Note: the PDK is modified. The flow below ran on IHP SG13G2 with a modified .lib file, in which the cells' delays, pin capacitances and power were randomly rescaled. The results are therefore not those of the original IHP SG13G2. The other PDK files (.lef, .gds, wire RC) are unchanged.

## src/rtl/uart_rx.sv

```systemverilog
`default_nettype none
// ============================================================================
// Module  : uart_rx
// Brief   : 8N1 UART receiver with 16x oversampling, holding register and
//           unload/empty handshake plus sticky frame-error and overrun flags.
// Rev     : 1.0 - initial release
// ============================================================================
module uart_rx #(
    parameter int CLK_FREQ = 100000000,
    parameter int BAUD     = 9600
) (
    input  logic       clk,
    input  logic       reset,
    input  logic       rx_in,
    input  logic       rx_enable,
    input  logic       uld_rx_data,
    output logic [7:0] rx_data,
    output logic       rx_empty,
    output logic       frame_err,
    output logic       overrun
);

    localparam int                  c_DIV      = CLK_FREQ / (BAUD * 16);
    localparam int                  c_CNT_W    = $clog2(c_DIV);
    localparam logic [c_CNT_W-1:0]  c_TICK_MAX = c_CNT_W'(c_DIV - 1);

    localparam logic [2:0] c_S_IDLE  = 3'd0;
    localparam logic [2:0] c_S_START = 3'd1;
    localparam logic [2:0] c_S_DATA  = 3'd2;
    localparam logic [2:0] c_S_STOP  = 3'd3;
    localparam logic [2:0] c_S_BREAK = 3'd4;

    logic               r_rx_meta;
    logic               r_rx_s;
    logic [c_CNT_W-1:0] r_tick_cnt;
    logic               w_tick;
    logic [2:0]         r_state;
    logic [2:0]         w_state_nxt;
    logic [3:0]         r_s;
    logic [3:0]         w_s_nxt;
    logic [2:0]         r_b;
    logic [2:0]         w_b_nxt;
    logic [7:0]         r_shift;
    logic [7:0]         w_shift_nxt;
    logic               w_commit;
    logic               w_ferr_set;
    logic               r_uld_d;
    logic               w_uld_rise;
    logic [7:0]         r_rx_data;
    logic               r_rx_empty;
    logic               r_frame_err;
    logic               r_overrun;

    // Synchroniser resets to the idle line level so release never looks like a start edge.
    always_ff @(posedge clk or negedge reset) begin
        if (!reset) begin
            r_rx_meta <= 1'b1;
            r_rx_s    <= 1'b1;
        end else begin
            r_rx_meta <= rx_in;
            r_rx_s    <= r_rx_meta;
        end
    end

    assign w_tick = (r_tick_cnt == c_TICK_MAX);

    always_ff @(posedge clk or negedge reset) begin
        if (!reset) begin
            r_tick_cnt <= '0;
        end else if (w_tick) begin
            r_tick_cnt <= '0;
        end else begin
            r_tick_cnt <= r_tick_cnt + 1'b1;
        end
    end

    always_ff @(posedge clk or negedge reset) begin
        if (!reset) begin
            r_state <= c_S_IDLE;
            r_s     <= 4'd0;
            r_b     <= 3'd0;
            r_shift <= 8'h00;
        end else begin
            r_state <= w_state_nxt;
            r_s     <= w_s_nxt;
            r_b     <= w_b_nxt;
            r_shift <= w_shift_nxt;
        end
    end

    always_comb begin
        w_state_nxt = r_state;
        w_s_nxt     = r_s;
        w_b_nxt     = r_b;
        w_shift_nxt = r_shift;
        w_commit    = 1'b0;
        w_ferr_set  = 1'b0;
        if (!rx_enable) begin
            w_state_nxt = c_S_IDLE;
            w_s_nxt     = 4'd0;
            w_b_nxt     = 3'd0;
        end else begin
            case (r_state)
                c_S_IDLE: begin
                    if (w_tick && !r_rx_s) begin
                        w_state_nxt = c_S_START;
                        w_s_nxt     = 4'd0;
                    end
                end
                c_S_START: begin
                    if (w_tick) begin
                        if (r_s == 4'd7) begin
                            w_s_nxt     = 4'd0;
                            w_b_nxt     = 3'd0;
                            w_state_nxt = r_rx_s ? c_S_IDLE : c_S_DATA;
                        end else begin
                            w_s_nxt = r_s + 4'd1;
                        end
                    end
                end
                c_S_DATA: begin
                    if (w_tick) begin
                        if (r_s == 4'd15) begin
                            w_shift_nxt = {r_rx_s, r_shift[7:1]};
                            w_s_nxt     = 4'd0;
                            if (r_b == 3'd7) begin
                                w_state_nxt = c_S_STOP;
                            end else begin
                                w_b_nxt = r_b + 3'd1;
                            end
                        end else begin
                            w_s_nxt = r_s + 4'd1;
                        end
                    end
                end
                c_S_STOP: begin
                    if (w_tick) begin
                        if (r_s == 4'd15) begin
                            w_s_nxt = 4'd0;
                            if (r_rx_s) begin
                                w_commit    = 1'b1;
                                w_state_nxt = c_S_IDLE;
                            end else begin
                                w_ferr_set  = 1'b1;
                                w_state_nxt = c_S_BREAK;
                            end
                        end else begin
                            w_s_nxt = r_s + 4'd1;
                        end
                    end
                end
                // A held-low line parks here until it returns high, at clk rate.
                c_S_BREAK: begin
                    if (r_rx_s) begin
                        w_state_nxt = c_S_IDLE;
                    end
                end
                default: begin
                    w_state_nxt = c_S_IDLE;
                end
            endcase
        end
    end

    assign w_uld_rise = uld_rx_data && !r_uld_d;

    // A commit coinciding with an unload edge wins, but still clears the sticky flags.
    always_ff @(posedge clk or negedge reset) begin
        if (!reset) begin
            r_uld_d     <= 1'b0;
            r_rx_data   <= 8'h00;
            r_rx_empty  <= 1'b1;
            r_frame_err <= 1'b0;
            r_overrun   <= 1'b0;
        end else begin
            r_uld_d <= uld_rx_data;
            if (w_commit) begin
                r_rx_data  <= r_shift;
                r_rx_empty <= 1'b0;
                r_overrun  <= w_uld_rise ? 1'b0 : (r_overrun | !r_rx_empty);
                if (w_uld_rise) begin
                    r_frame_err <= 1'b0;
                end
            end else if (w_uld_rise) begin
                r_rx_empty  <= 1'b1;
                r_frame_err <= 1'b0;
                r_overrun   <= 1'b0;
            end
            if (w_ferr_set) begin
                r_frame_err <= 1'b1;
            end
        end
    end

    assign rx_data   = r_rx_data;
    assign rx_empty  = r_rx_empty;
    assign frame_err = r_frame_err;
    assign overrun   = r_overrun;

endmodule
`default_nettype wire

```

## config.mk

```make
export PLATFORM = ihp-sg13g2
export DESIGN_NAME = uart_rx
export DESIGN_NICKNAME = d
export VERILOG_FILES = /design/src/rtl/uart_rx.sv
export SDC_FILE = /design/constraint.sdc
export NUM_CORES = 1
export LEC_CHECK = 0
export CAP_MARGIN = 20
export CORE_ASPECT_RATIO = 1.5
export CORE_MARGIN = 22
export CORE_UTILIZATION = 43
export DETAILED_ROUTE_END_ITERATION = 10
export DONT_BUFFER_PORTS = 1
export LIB_FILES = /design/modified/sg13g2_stdcell_typ_1p20V_25C.lib
export PLACE_DENSITY_LB_ADDON = 0.1
export SLEW_MARGIN = 10
export SYNTH_ARGS = -nofsm -noshare
export SYNTH_HDL_FRONTEND = slang
export SYNTH_SLANG_ARGS = --single-unit
```

## constraint.sdc

```tcl
create_clock -name clk -period 2 [get_ports clk]
set_clock_uncertainty 0.1 [all_clocks]
set_input_delay 0.1 -clock clk [delete_from_list [all_inputs] [get_ports clk]]
set_output_delay 0.1 -clock clk [all_outputs]
set_load 0.05 [all_outputs]
```

## ihp-sg13g2_excerpts/config.mk

```make
# Some lines of ihp-sg13g2/config.mk
# A value set with ?= is a default, which the design's own settings replace.
export DONT_USE_CELLS += \
sg13g2_lgcp_1 \
sg13g2_sighold \
sg13g2_slgcp_1 \
sg13g2_dfrbp_2
export IO_PLACER_V ?= Metal2
export IO_PLACER_H ?= Metal3
export MIN_ROUTING_LAYER    ?= Metal2
export MAX_ROUTING_LAYER    ?= Metal5
```

## ihp-sg13g2_excerpts/tech.lef

```lef
# Some lines of ihp-sg13g2/lef/sg13g2_tech.lef
LAYER Metal1
  TYPE ROUTING ;
  DIRECTION HORIZONTAL ;
  PITCH 0.42 ;
  WIDTH 0.16 ;
END Metal1
LAYER Metal2
  TYPE ROUTING ;
  DIRECTION VERTICAL ;
  PITCH 0.48 ;
  WIDTH 0.20 ;
END Metal2
LAYER Metal3
  TYPE ROUTING ;
  DIRECTION HORIZONTAL ;
  PITCH 0.42 ;
  WIDTH 0.20 ;
END Metal3
LAYER Metal4
  TYPE ROUTING ;
  DIRECTION VERTICAL ;
  PITCH 0.48 ;
  WIDTH 0.20 ;
END Metal4
LAYER Metal5
  TYPE ROUTING ;
  DIRECTION HORIZONTAL ;
  PITCH 0.42 ;
  WIDTH 0.20 ;
END Metal5
# Some lines of ihp-sg13g2/lef/sg13g2_stdcell.lef
SITE CoreSite
  CLASS CORE ;
  SIZE 0.48 BY 3.78 ;
END CoreSite
```

## ihp-sg13g2_excerpts/setRC.tcl

```tcl
# Some lines of ihp-sg13g2/setRC.tcl
# Resistance in kohm and capacitance in pF, per um of wire. Final timing uses extracted values instead.
set_layer_rc -layer Metal2 -resistance 2.53519E-03 -capacitance 1.69121E-04
set_layer_rc -layer Metal3 -resistance 1.54329E-03 -capacitance 1.82832E-04
set_layer_rc -layer Metal4 -resistance 6.31424E-04 -capacitance 1.66454E-04
set_layer_rc -layer Metal5 -resistance 6.84051E-04 -capacitance 8.57431E-05
set_wire_rc -signal -resistance 2.07259E-03 -capacitance 1.73072E-04
set_wire_rc -clock -resistance 2.48603E-03 -capacitance 1.44812E-04
```

## ihp-sg13g2_excerpts/modified/cells.lib

```liberty
/* Modified .lib (not the original IHP SG13G2 values) */
/* Excerpt of the modified library that the flow read. It holds, for a selection of cell families,
   the type with the most total area after synthesis. Some cells of the worst setup path after
   synthesis are included. Delay tables are given for some arcs of that path, cut to the rows and
   columns near its slews and loads. Where several tables fit an arc's edges, the slowest sets its
   delay; tables that set no delay on this path are left out. Further tables are examples, with
   their first few index points only. Everything else is left out. */
/* /design/modified/sg13g2_stdcell_typ_1p20V_25C.lib (modified) */
library (sg13g2_stdcell_typ_1p20V_25C) {
  delay_model : table_lookup;
  capacitive_load_unit (1,pf);
  leakage_power_unit : "1pW";
  time_unit : "1ns";
  voltage_unit : "1V";
  nom_voltage : 1.2;
  power_lut_template (POWER_7x7ds1) {
    variable_1 : input_transition_time;
    variable_2 : total_output_net_capacitance;
  }
  lu_table_template (TIMING_DELAY_7x7ds1) {
    variable_1 : input_net_transition;
    variable_2 : total_output_net_capacitance;
  }
  power_lut_template (passive_POWER_7x1ds1) {
    variable_1 : input_transition_time;
  }
  cell (sg13g2_a21o_1) {
    area : 12.7008;
    cell_leakage_power : 93.3946;
    pin (X) {
      direction : "output";
      function : "((A1*A2)+B1)";
      max_capacitance : 0.3;
      timing () {
        related_pin : "B1";
        timing_sense : positive_unate;
        timing_type : combinational;
        when : "(A1 * !A2)";
        cell_rise (TIMING_DELAY_7x7ds1) {
          index_1 ("0.0186, 0.0966, 0.174");
          index_2 ("0.001, 0.0234");
          values ( \
            "0.0872749, 0.19665", \
            "0.143465, 0.255415", \
            "0.17853, 0.29433" \
          );
        }
      }
    }
    pin (A1) {
      direction : "input";
      capacitance : 0.00201101;
    }
    pin (A2) {
      direction : "input";
      capacitance : 0.00207743;
    }
    pin (B1) {
      direction : "input";
      capacitance : 0.00194741;
    }
  }
  cell (sg13g2_and2_1) {
    area : 9.072;
    cell_leakage_power : 77.0616;
    pin (X) {
      direction : "output";
      function : "(A*B)";
      max_capacitance : 0.3;
      timing () {
        related_pin : "B";
        timing_sense : positive_unate;
        timing_type : combinational;
        cell_rise (TIMING_DELAY_7x7ds1) {
          index_1 ("0.0186, 0.0966, 0.174");
          index_2 ("0.001, 0.0234");
          values ( \
            "0.124721, 0.245884", \
            "0.179136, 0.301689", \
            "0.216234, 0.340894" \
          );
        }
      }
    }
    pin (A) {
      direction : "input";
      capacitance : 0.00264426;
    }
    pin (B) {
      direction : "input";
      capacitance : 0.00263756;
    }
  }
  cell (sg13g2_and3_2) {
    area : 12.7008;
    pin (X) {
      direction : "output";
      function : "(A*B*C)";
      max_capacitance : 0.6;
      timing () {
        related_pin : "C";
        timing_sense : positive_unate;
        timing_type : combinational;
        cell_rise (TIMING_DELAY_7x7ds1) {
          index_1 ("0.0186, 0.0966");
          index_2 ("0.001, 0.0468, 0.078");
          values ( \
            "0.220019, 0.376501, 0.456027", \
            "0.272858, 0.429827, 0.509992" \
          );
        }
      }
    }
    pin (A) {
      direction : "input";
      capacitance : 0.00265664;
    }
    pin (B) {
      direction : "input";
      capacitance : 0.00262492;
    }
    pin (C) {
      direction : "input";
      capacitance : 0.00262895;
    }
  }
  cell (sg13g2_buf_4) {
    area : 14.5152;
    pin (X) {
      direction : "output";
      function : "A";
      max_capacitance : 1.2;
      timing () {
        related_pin : "A";
        timing_sense : positive_unate;
        timing_type : combinational;
        cell_fall (TIMING_DELAY_7x7ds1) {
          index_1 ("0.0966, 0.174");
          index_2 ("0.001, 0.0936, 0.156");
          values ( \
            "0.152763, 0.252534, 0.306956", \
            "0.190523, 0.293486, 0.347859" \
          );
        }
      }
    }
    pin (A) {
      direction : "input";
      capacitance : 0.00277661;
    }
  }
  cell (sg13g2_buf_8) {
    area : 23.5872;
    cell_leakage_power : 477.956;
    pin (X) {
      direction : "output";
      function : "A";
      max_capacitance : 2.4;
    }
    pin (A) {
      direction : "input";
      capacitance : 0.00642433;
    }
  }
  cell (sg13g2_dfrbpq_1) {
    area : 48.9888;
    cell_leakage_power : 439.044;
    pin (Q) {
      direction : "output";
      function : "IQ";
      max_capacitance : 0.3;
      timing () {
        related_pin : "CLK";
        timing_sense : non_unate;
        timing_type : rising_edge;
        cell_rise (TIMING_DELAY_7x7ds1) {
          index_1 ("0.0186, 0.0966, 0.174");
          index_2 ("0.001, 0.0234, 0.039");
          values ( \
            "0.148496, 0.210478, 0.251628", \
            "0.184189, 0.246717, 0.287977", \
            "0.208574, 0.270987, 0.312237" \
          );
        }
      }
    }
    pin (CLK) {
      direction : "input";
      capacitance : 0.00268659;
      internal_power () {
        rise_power (passive_POWER_7x1ds1) {
          index_1 ("0.0186, 0.0966, 0.174");
          values ( \
            "0.019111, 0.0184427, 0.0184883" \
          );
        }
      }
    }
    pin (D) {
      direction : "input";
      capacitance : 0.00137703;
    }
    pin (RESET_B) {
      direction : "input";
      capacitance : 0.00493406;
    }
    ff (IQ,IQN) {
      clear : "RESET_B'";
      clocked_on : "CLK";
      next_state : "D";
    }
  }
  cell (sg13g2_inv_1) {
    area : 5.4432;
    cell_leakage_power : 35.2818;
    pin (Y) {
      direction : "output";
      function : "!(A)";
      max_capacitance : 0.3;
      timing () {
        related_pin : "A";
        timing_sense : negative_unate;
        timing_type : combinational;
        cell_rise (TIMING_DELAY_7x7ds1) {
          index_1 ("0.0186, 0.0966, 0.174");
          index_2 ("0.001, 0.0234, 0.039");
          values ( \
            "0.0211816, 0.0874438, 0.131981", \
            "0.0410284, 0.1312, 0.177512", \
            "0.0509431, 0.165861, 0.217574" \
          );
        }
      }
    }
    pin (A) {
      direction : "input";
      capacitance : 0.00212191;
    }
  }
  cell (sg13g2_mux2_1) {
    area : 18.144;
    cell_leakage_power : 167.511;
    pin (X) {
      direction : "output";
      function : "(!S*A0)+(S*A1)";
      max_capacitance : 0.3;
      timing () {
        related_pin : "A0";
        timing_sense : positive_unate;
        timing_type : combinational;
        cell_rise (TIMING_DELAY_7x7ds1) {
          index_1 ("0.0186, 0.0966, 0.174");
          index_2 ("0.001, 0.0234, 0.039");
          values ( \
            "0.0730967, 0.138437, 0.179507", \
            "0.105955, 0.171603, 0.212762", \
            "0.128315, 0.194789, 0.236081" \
          );
        }
      }
      internal_power () {
        related_pin : "S";
        rise_power (POWER_7x7ds1) {
          index_1 ("0.0186, 0.0966");
          index_2 ("0.001, 0.0234, 0.039");
          values ( \
            "0.0087137, 0.00907908, 0.00910548", \
            "0.00862601, 0.00897286, 0.00902892" \
          );
        }
      }
    }
    pin (A0) {
      direction : "input";
      capacitance : 0.00278055;
    }
    pin (A1) {
      direction : "input";
      capacitance : 0.00288461;
    }
    pin (S) {
      direction : "input";
      capacitance : 0.00505031;
    }
  }
  cell (sg13g2_nand2_1) {
    area : 7.2576;
    cell_leakage_power : 60.9342;
    pin (Y) {
      direction : "output";
      function : "!(A*B)";
      max_capacitance : 0.3;
    }
    pin (A) {
      direction : "input";
      capacitance : 0.00282821;
    }
    pin (B) {
      direction : "input";
      capacitance : 0.00291856;
    }
  }
  cell (sg13g2_nand4_1) {
    area : 10.8864;
    pin (Y) {
      direction : "output";
      function : "!(A*B*C*D)";
      max_capacitance : 0.3;
      timing () {
        related_pin : "D";
        timing_sense : negative_unate;
        timing_type : combinational;
        cell_fall (TIMING_DELAY_7x7ds1) {
          index_1 ("0.0186, 0.0966");
          index_2 ("0.001, 0.0234, 0.039");
          values ( \
            "0.102866, 0.323504, 0.475464", \
            "0.134905, 0.359581, 0.51199" \
          );
        }
      }
    }
    pin (A) {
      direction : "input";
      capacitance : 0.00281361;
    }
    pin (B) {
      direction : "input";
      capacitance : 0.00295013;
    }
    pin (C) {
      direction : "input";
      capacitance : 0.00296849;
    }
    pin (D) {
      direction : "input";
      capacitance : 0.00293935;
    }
  }
  cell (sg13g2_nor2_1) {
    area : 7.2576;
    cell_leakage_power : 75.4604;
    pin (Y) {
      direction : "output";
      function : "!(A+B)";
      max_capacitance : 0.3;
    }
    pin (A) {
      direction : "input";
      capacitance : 0.00307109;
    }
    pin (B) {
      direction : "input";
      capacitance : 0.00294825;
    }
  }
  cell (sg13g2_nor2_2) {
    area : 10.8864;
    pin (Y) {
      direction : "output";
      function : "!(A+B)";
      max_capacitance : 0.3;
      timing () {
        related_pin : "B";
        timing_sense : negative_unate;
        timing_type : combinational;
        cell_rise (TIMING_DELAY_7x7ds1) {
          index_1 ("0.0186, 0.0966, 0.174");
          index_2 ("0.001, 0.0234");
          values ( \
            "0.0298185, 0.0953445", \
            "0.0495215, 0.127912", \
            "0.0596602, 0.155148" \
          );
        }
      }
    }
    pin (A) {
      direction : "input";
      capacitance : 0.00586135;
    }
    pin (B) {
      direction : "input";
      capacitance : 0.00566036;
    }
  }
  cell (sg13g2_o21ai_1) {
    area : 9.072;
    cell_leakage_power : 110.177;
    pin (Y) {
      direction : "output";
      function : "!((A1+A2)*B1)";
      max_capacitance : 0.3;
      timing () {
        related_pin : "A1";
        timing_sense : negative_unate;
        timing_type : combinational;
        cell_rise (TIMING_DELAY_7x7ds1) {
          index_1 ("0.0186, 0.0966, 0.174");
          index_2 ("0.001, 0.0234");
          values ( \
            "0.0695152, 0.232572", \
            "0.0991622, 0.266273", \
            "0.118439, 0.295116" \
          );
        }
      }
      internal_power () {
        related_pin : "B1";
        rise_power (POWER_7x7ds1) {
          index_1 ("0.0186, 0.0966, 0.174");
          index_2 ("0.001, 0.0234, 0.039");
          values ( \
            "0.00220946, 0.00287948, 0.00286953", \
            "0.00200937, 0.00257155, 0.00262239", \
            "0.00220282, 0.00238282, 0.00256072" \
          );
        }
      }
    }
    pin (A1) {
      direction : "input";
      capacitance : 0.0032704;
    }
    pin (A2) {
      direction : "input";
      capacitance : 0.00324038;
    }
    pin (B1) {
      direction : "input";
      capacitance : 0.00311334;
    }
  }
  cell (sg13g2_or2_1) {
    area : 9.072;
    cell_leakage_power : 94.2139;
    pin (X) {
      direction : "output";
      function : "(A+B)";
      max_capacitance : 0.3;
      timing () {
        related_pin : "A";
        timing_sense : positive_unate;
        timing_type : combinational;
        cell_rise (TIMING_DELAY_7x7ds1) {
          index_1 ("0.0186, 0.0966, 0.174");
          index_2 ("0.001, 0.0234");
          values ( \
            "0.0907504, 0.196969", \
            "0.150584, 0.257645", \
            "0.18917, 0.297631" \
          );
        }
      }
    }
    pin (A) {
      direction : "input";
      capacitance : 0.00264156;
    }
    pin (B) {
      direction : "input";
      capacitance : 0.00245792;
    }
  }
  cell (sg13g2_xnor2_1) {
    area : 14.5152;
    cell_leakage_power : 181.133;
    pin (Y) {
      direction : "output";
      function : "!(A^B)";
      max_capacitance : 0.3;
      timing () {
        related_pin : "A";
        timing_sense : non_unate;
        timing_type : combinational;
        cell_rise (TIMING_DELAY_7x7ds1) {
          index_1 ("0.0186, 0.0966, 0.174");
          index_2 ("0.001, 0.0234");
          values ( \
            "0.0886656, 0.303856", \
            "0.133559, 0.35629", \
            "0.161447, 0.401578" \
          );
        }
      }
    }
    pin (A) {
      direction : "input";
      capacitance : 0.00483474;
    }
    pin (B) {
      direction : "input";
      capacitance : 0.00437595;
    }
  }
}
```

# results with the modified .lib
=== After elaboration in Yosys (flattened, before gate mapping) ===
Cells that the tools add are included.

* Register bits after elaboration: 42
* Word-level logic and storage cells: 94

* Equality and inequality tests: 21
* Multiplexer cells: 44
* Bitwise operators: 1
* Add/sub/neg operators: 3
* Reductions and logical operators: 13

{| class="wikitable"
|+ Operators with widths
! operator !! number
|-
| $mux 3 || 17
|-
| $ne 3x3->1 const B || 10
|-
| $mux 4 || 6
|-
| $mux 1 || 16
|-
| $pmux 3 s5 || 1
|-
| $pmux 4 s3 || 1
|-
| $add 10x1->10 const B || 1
|-
| $eq 10x10->1 const B || 1
|-
| $mux 10 || 1
|-
| $reduce_and 9->1 || 1
|-
| $reduce_and 4->1 || 2
|-
| $eq 3x2->1 const B || 2
|-
| $eq 3x3->1 const B || 2
|-
| $pmux 3 s2 || 1
|-
| $reduce_and 6->1 || 1
|-
| $add 4x1->4 const B || 1
|-
| $eq 4x3->1 const B || 1
|-
| $eq 4x4->1 const B || 1
|-
| $ne 4x2->1 const B || 1
|-
| $reduce_bool 2->1 || 2
|-
| $add 3x1->3 const B || 1
|-
| $eq 3x1->1 const B || 1
|-
| $logic_not 1->1 || 3
|-
| $logic_not 3->1 || 1
|-
| other kinds (6) || 7
|}

=== Logic depth before layout (Yosys ltp) ===
* Depth after elaboration: 6
* Depth in mapped cells: 7
* Gate-level depth less buffers: 5

=== Worst setup path after synthesis ===
No wires, ideal clock.

* Kind: register to register
* Start point: reg r_s[2]
* End point: reg r_b[0]
* Data required time: 1784 ps
* Stages on the path, launching flop included: 7
* Buffers on the path: 1
* Path slack: 530 ps
* Clock period less this slack: 1470 ps
* Arrival: 1254 ps
* Path through: dfrbpq_1 > and3_2 > and2_1 > nand4_1 > buf_4 > nor2_2 > a21o_1

* Cells in the longest elaborated chain, start to end: 3
* Elaborated cells on any way between the ends: 5
* Those cells by class: 4 x eq/ne; 1 x reduce/logical

{| class="wikitable"
|+ RTL lines
! element !! RTL line !! RTL
|-
| start: declaration || 39 || <nowiki>logic [3:0] r_s;</nowiki>
|-
| start signal: assignment || 85 || <nowiki>r_s <= w_s_nxt;</nowiki>
|-
| $eq 4x4->1 or $eq 4x3->1 (tied branches) || 123, 112 ||
|-
| $ne 3x3->1 (no source line) || -- ||
|-
| $reduce_and 6->1 (no source line) * || -- ||
|-
| end signal: assignment || 86 || <nowiki>r_b <= w_b_nxt;</nowiki>
|-
| end: declaration || 41 || <nowiki>logic [2:0] r_b;</nowiki>
|}

Every way passes the cells marked *; elsewhere a longest branch is shown, timed or not.
A chain may end at the register's enable or synchronous reset.

=== Final worst setup path ===
* Start point: reg r_tick_cnt[7]
* End point: reg r_rx_data[3] (netlist: rx_data[3])

* Cells in the longest elaborated chain, start to end: 4

{| class="wikitable"
|+ RTL lines
! element !! RTL line !! RTL
|-
| start: declaration || 35 || <nowiki>logic [c_CNT_W-1:0] r_tick_cnt;</nowiki>
|-
| start signal: assignment || 73 || <nowiki>r_tick_cnt <= r_tick_cnt + 1'b1;</nowiki>
|-
| $eq 10x10->1 || 65 || <nowiki>assign w_tick = (r_tick_cnt == c_TICK_MAX);</nowiki>
|-
| $mux 1 || 137 || <nowiki>if (w_tick) begin</nowiki>
|-
| $mux 1 || 103 || <nowiki>case (r_state)</nowiki>
|-
| $mux 1 || 98 || <nowiki>if (!rx_enable) begin</nowiki>
|-
| end signal: assignment || 178 || <nowiki>r_rx_data <= r_shift;</nowiki>
|-
| end: declaration || 49 || <nowiki>logic [7:0] r_rx_data;</nowiki>
|}

No other way between the ends.

=== The excerpt's cells in the synthesized netlist ===
{| class="wikitable"
|+ Cells by type
! library cell !! number !! area (um2)
|-
| dfrbpq_1 || 42 || 2057.5
|-
| mux2_1 || 16 || 290.3
|-
| o21ai_1 || 13 || 117.9
|-
| nand2_1 || 14 || 101.6
|-
| nor2_1 || 14 || 101.6
|-
| xnor2_1 || 6 || 87.1
|-
| nand4_1 || 6 || 65.3
|-
| and2_1 || 7 || 63.5
|-
| a21o_1 || 4 || 50.8
|-
| buf_8 || 2 || 47.2
|-
| inv_1 || 8 || 43.5
|-
| buf_4 || 2 || 29.0
|-
| and3_2 || 1 || 12.7
|-
| nor2_2 || 1 || 10.9
|-
| or2_1 || 1 || 9.1
|-
| types not in the excerpt (11) || 40 || 401.0
|-
| total || 177 || 3489.1
|}

=== Slew, load and delay along the worst setup path after synthesis ===
No wires, ideal clock.

* Kind: register to register
* Clock arrival at the launching flip-flop: 0.0000 ns

{| class="wikitable"
|+ Arc by arc
! library cell !! arc !! transitions !! input slew (ns) !! load (pF) !! cell delay (ns) !! output arrival (ns)
|-
| dfrbpq_1 || CLK to Q || rise to rise || 0.0000 || 0.0136 || 0.1748 || 0.1748
|-
| and3_2 || C to X || rise to rise || 0.0623 || 0.0118 || 0.2866 || 0.4614
|-
| and2_1 || B to X || rise to rise || 0.0898 || 0.0061 || 0.2023 || 0.6638
|-
| nand4_1 || D to Y || rise to fall || 0.0701 || 0.0086 || 0.1995 || 0.8633
|-
| buf_4 || A to X || fall to fall || 0.1698 || 0.0464 || 0.2389 || 1.1022
|-
| nor2_2 || B to Y || fall to rise || 0.0825 || 0.0020 || 0.0493 || 1.1515
|-
| a21o_1 || B1 to X || rise to rise || 0.0376 || 0.0014 || 0.1028 || 1.2543
|}

* Arrival: 1.2543 ns
* Data required time: 1.7844 ns
* Path slack: 0.5301 ns

# results with the modified .lib
==> key figures <==
Floorplan
  • DIE HEIGHT: 154 um
  • Num rows: 29
  • Initial Util: 0.433
  • Die width: 118 um
  • Tap cells: 0
  • Core Region: 8050 um2
  • Area of the die: 18100 um2
  • IO Count: 16

Flow run
  • # Max-Cap Violations: 0

Yosys
  • Cells after Synth: 177
  • Syn. warnings: 1
  • Syn avg cell area: 19.7 um2
  • Distinct cell type count after synthesis: 26
  • Post-synthesis sequential area ratio: 0.590
  • Syn Nets: 182
  • Register bit total from synthesis: 42
  • Post-Syn Area: 3490 um2

Global routing
  • Largest net degree at the start of global routing: 43
  • First-pass GRT wire length: 8250 um
  • Grt total ovfl: 0
  • Vias in the first global route: 1327
  • Overall Global Routing Usage: 0.0429
  • Initial antenna violation count: 0

Finish
  • Share of post-route cells with drive strength above 1: 0.0974
  • Total Nets Final: 196
  • Design area: 3750 um2
  • P&R area growth vs syn: 7.59%
  • Final core utilization: 0.466
  • Filler cells: 461
  • Inserted Diodes: 0

Worst hold path
  • Hold/Removal Path Class: register to register

Critical path
  • Critical Path RT: 2150 ps
  • CP arrival: 1990 ps
  • CP max FO: 8
  • Critical path class: register to register
  • Worst Setup Start Kind: register
  • Endpoint class of the critical path: register

Place
  • Hpwl dp: 3620 um
  • PortBufs: 0
  • Placement Cell Area: 3430 um2
  • GP Congestion: 0.482

Clock tree
  • Num CTS Buffers: 9
  • Clk root buf: buf_4
  • Clk Latency, worst-skew pair: 360 ps
  • CTS tree: built
  • Clock transition at the registers of the reported paths: 70 ps
  • Clk buf depth: 2
  • H-tree depth: 3
  • CTS Sinks: 42
  • Post-CTS setup buffers: 0

Timing
  • Actual slew at the worst max-slew pin: 368 ps
  • Count of final setup violators: 0
  • Post-route minimum period: 1850 ps
  • TNS Setup: 0 ps
  • Max Freq: 542 MHz
  • Pins over their fanout limit: 1
  • Max-slew headroom: 0.853
  • Hold WS: 92.2 ps
  • RSZ-0062 raised after global routing: false
  • Final hold violations: 0
  • Period utilisation layout: 0.923
  • Max-slew violations: 0

Route
  • DR vias/cell: 6.32
  • Initial DRC Count: 86
  • DRC viols: 0
  • Antenna violation net count after detailed routing: 0
  • Final WL: 4990 um
  • Vias post-DR: 1233
  • Per-cell routed wire length: 25.6 um
  • Drt pass-1 iters: 4

Power and ir drop
  • Peak supply drop: 0.00303 V
  • Static Leak: 259 nW
  • Power consumption: 2.40 mW
  • Power density cells: 639 nW/um2

Outcome
  • Failing checks: max-fanout violations
  • Result of the run: finished with violations
## synthesized netlist by cell type
cell type,n,area (um2)
buf_2,2,18.1
a21o_1,4,50.8
nand2b_1,4,36.3
nor2_1,14,102
or2_1,1,9.07
a21oi_1,5,45.4
nor3_1,6,54.4
mux2_1,16,290
and2_1,7,63.5
buf_8,2,47.2
buf_4,2,29.0
nor2_2,1,10.9
inv_1,8,43.5
nor4_1,1,10.9
xnor2_1,6,87.1
and4_1,2,29.0
nand4_1,6,65.3
and3_2,1,12.7
nand3_1,11,99.8
nand2_1,14,102
xor2_1,3,43.5
nor2b_1,2,18.1
buf_1,1,7.26
dfrbpq_1,42,2060
nand3b_1,3,38.1
o21ai_1,13,118
## logic make-up (layout without fill, tap and decap cells)
| kind of cell | after synthesis | after routing | share of synthesized area |
|---|---|---|---|
| and+or+nand+nor | 73 | 73 | 0.187 |
| DFF | 42 | 42 | 0.590 |
| AOI/OAI and AO/OA | 22 | 22 | 0.0614 |
| muxes | 16 | 16 | 0.0832 |
| buffers and inverters | 15 | 33 | 0.0416 |
| xor gates and xnor gates | 9 | 9 | 0.0374 |
## placed cells by master, fill, tap and decap left out, types with 4 or more instances in the layout
cell type / n
buf_4: 15
inv_1: 8
buf_1: 4
a21oi_1: 5
mux2_1: 16
nand2b_1: 4
nand4_1: 6
o21ai_1: 13
nor3_1: 6
and2_1: 7
nand2_1: 14
xnor2_1: 6
dfrbpq_1: 42
nor2_1: 14
dlygate4sd3_1: 4
nand3_1: 11
a21o_1: 4
## worst paths after layout
| kind | endpoint | slack, ps | cells after the start | startpoint |
|---|---|---|---|---|
| max in group asynchronous | r_shift[4] | 1190 | 2 | reset |
| max reg2reg | rx_data[3] | 150 | 6 | r_tick_cnt[7] |
| min reg2reg | r_rx_s | 90 | 0 | r_rx_meta |
| min in group asynchronous | r_tick_cnt[4] | 570 | 2 | reset |
| max | rx_data[3] | 150 | 6 | r_tick_cnt[7] |
| min | r_rx_s | 90 | 0 | r_rx_meta |
## worst max-delay path, cell delays in order, from the launching register on
cell	delay [ps]
dfrbpq_1	220
and2_1	200
and4_1	320
and2_1	240
nand3_1	190
buf_2	300
mux2_1	160
## through the flow
| step | std cells | setup slack, ps |
|---|---|---|
| 2_1_floorplan | 177 | 530 |
| 3_3_place_gp | 175 | 121 |
| 3_5_place_dp | 175 | 147 |
| 4_1_cts | 193 | 113 |
| 5_1_grt | 195 | 17.6 |
| 6_report | 195 | 155 |
## metal layers
layer,wire length (um),vias to the layer above,GRT usage
Metal5,0,-,0
Metal4,96,0,0
Metal3,1820,11,0.0551
Metal2,3070,551,0.126
Metal1,-,671,-
## power breakdown
part	internal (mW)	total [mW]	switching (mW)
sequential	1.93	1.93	0.00125
clock	0.260	0.441	0.181
combinational	0.0100	0.0251	0.0150
## timing repair
item	CTS	global route
gates resized for setup	0	0
hold buffers	3	2
hold endpoints to repair	57	42
## layout make-up
class | count | area [um2] | share of cell area
timing repair buffer | 10 | 149 | 0.0396
inverter | 8 | 43.5 | 0.0116
sequential | 42 | 2060 | 0.548
multi-input combinational | 120 | 1290 | 0.343
clock buffer | 15 | 218 | 0.0580
## registers in the layout, summed over array words and instances, names as in the netlist
register	cells
frame_err	1
overrun	1
r_b	3
r_rx_meta	1
r_rx_s	1
r_s	4
r_shift	8
r_state	3
r_tick_cnt	10
r_uld_d	1
rx_data	8
rx_empty	1
Note: power is estimated with default switching activity, not from simulation.
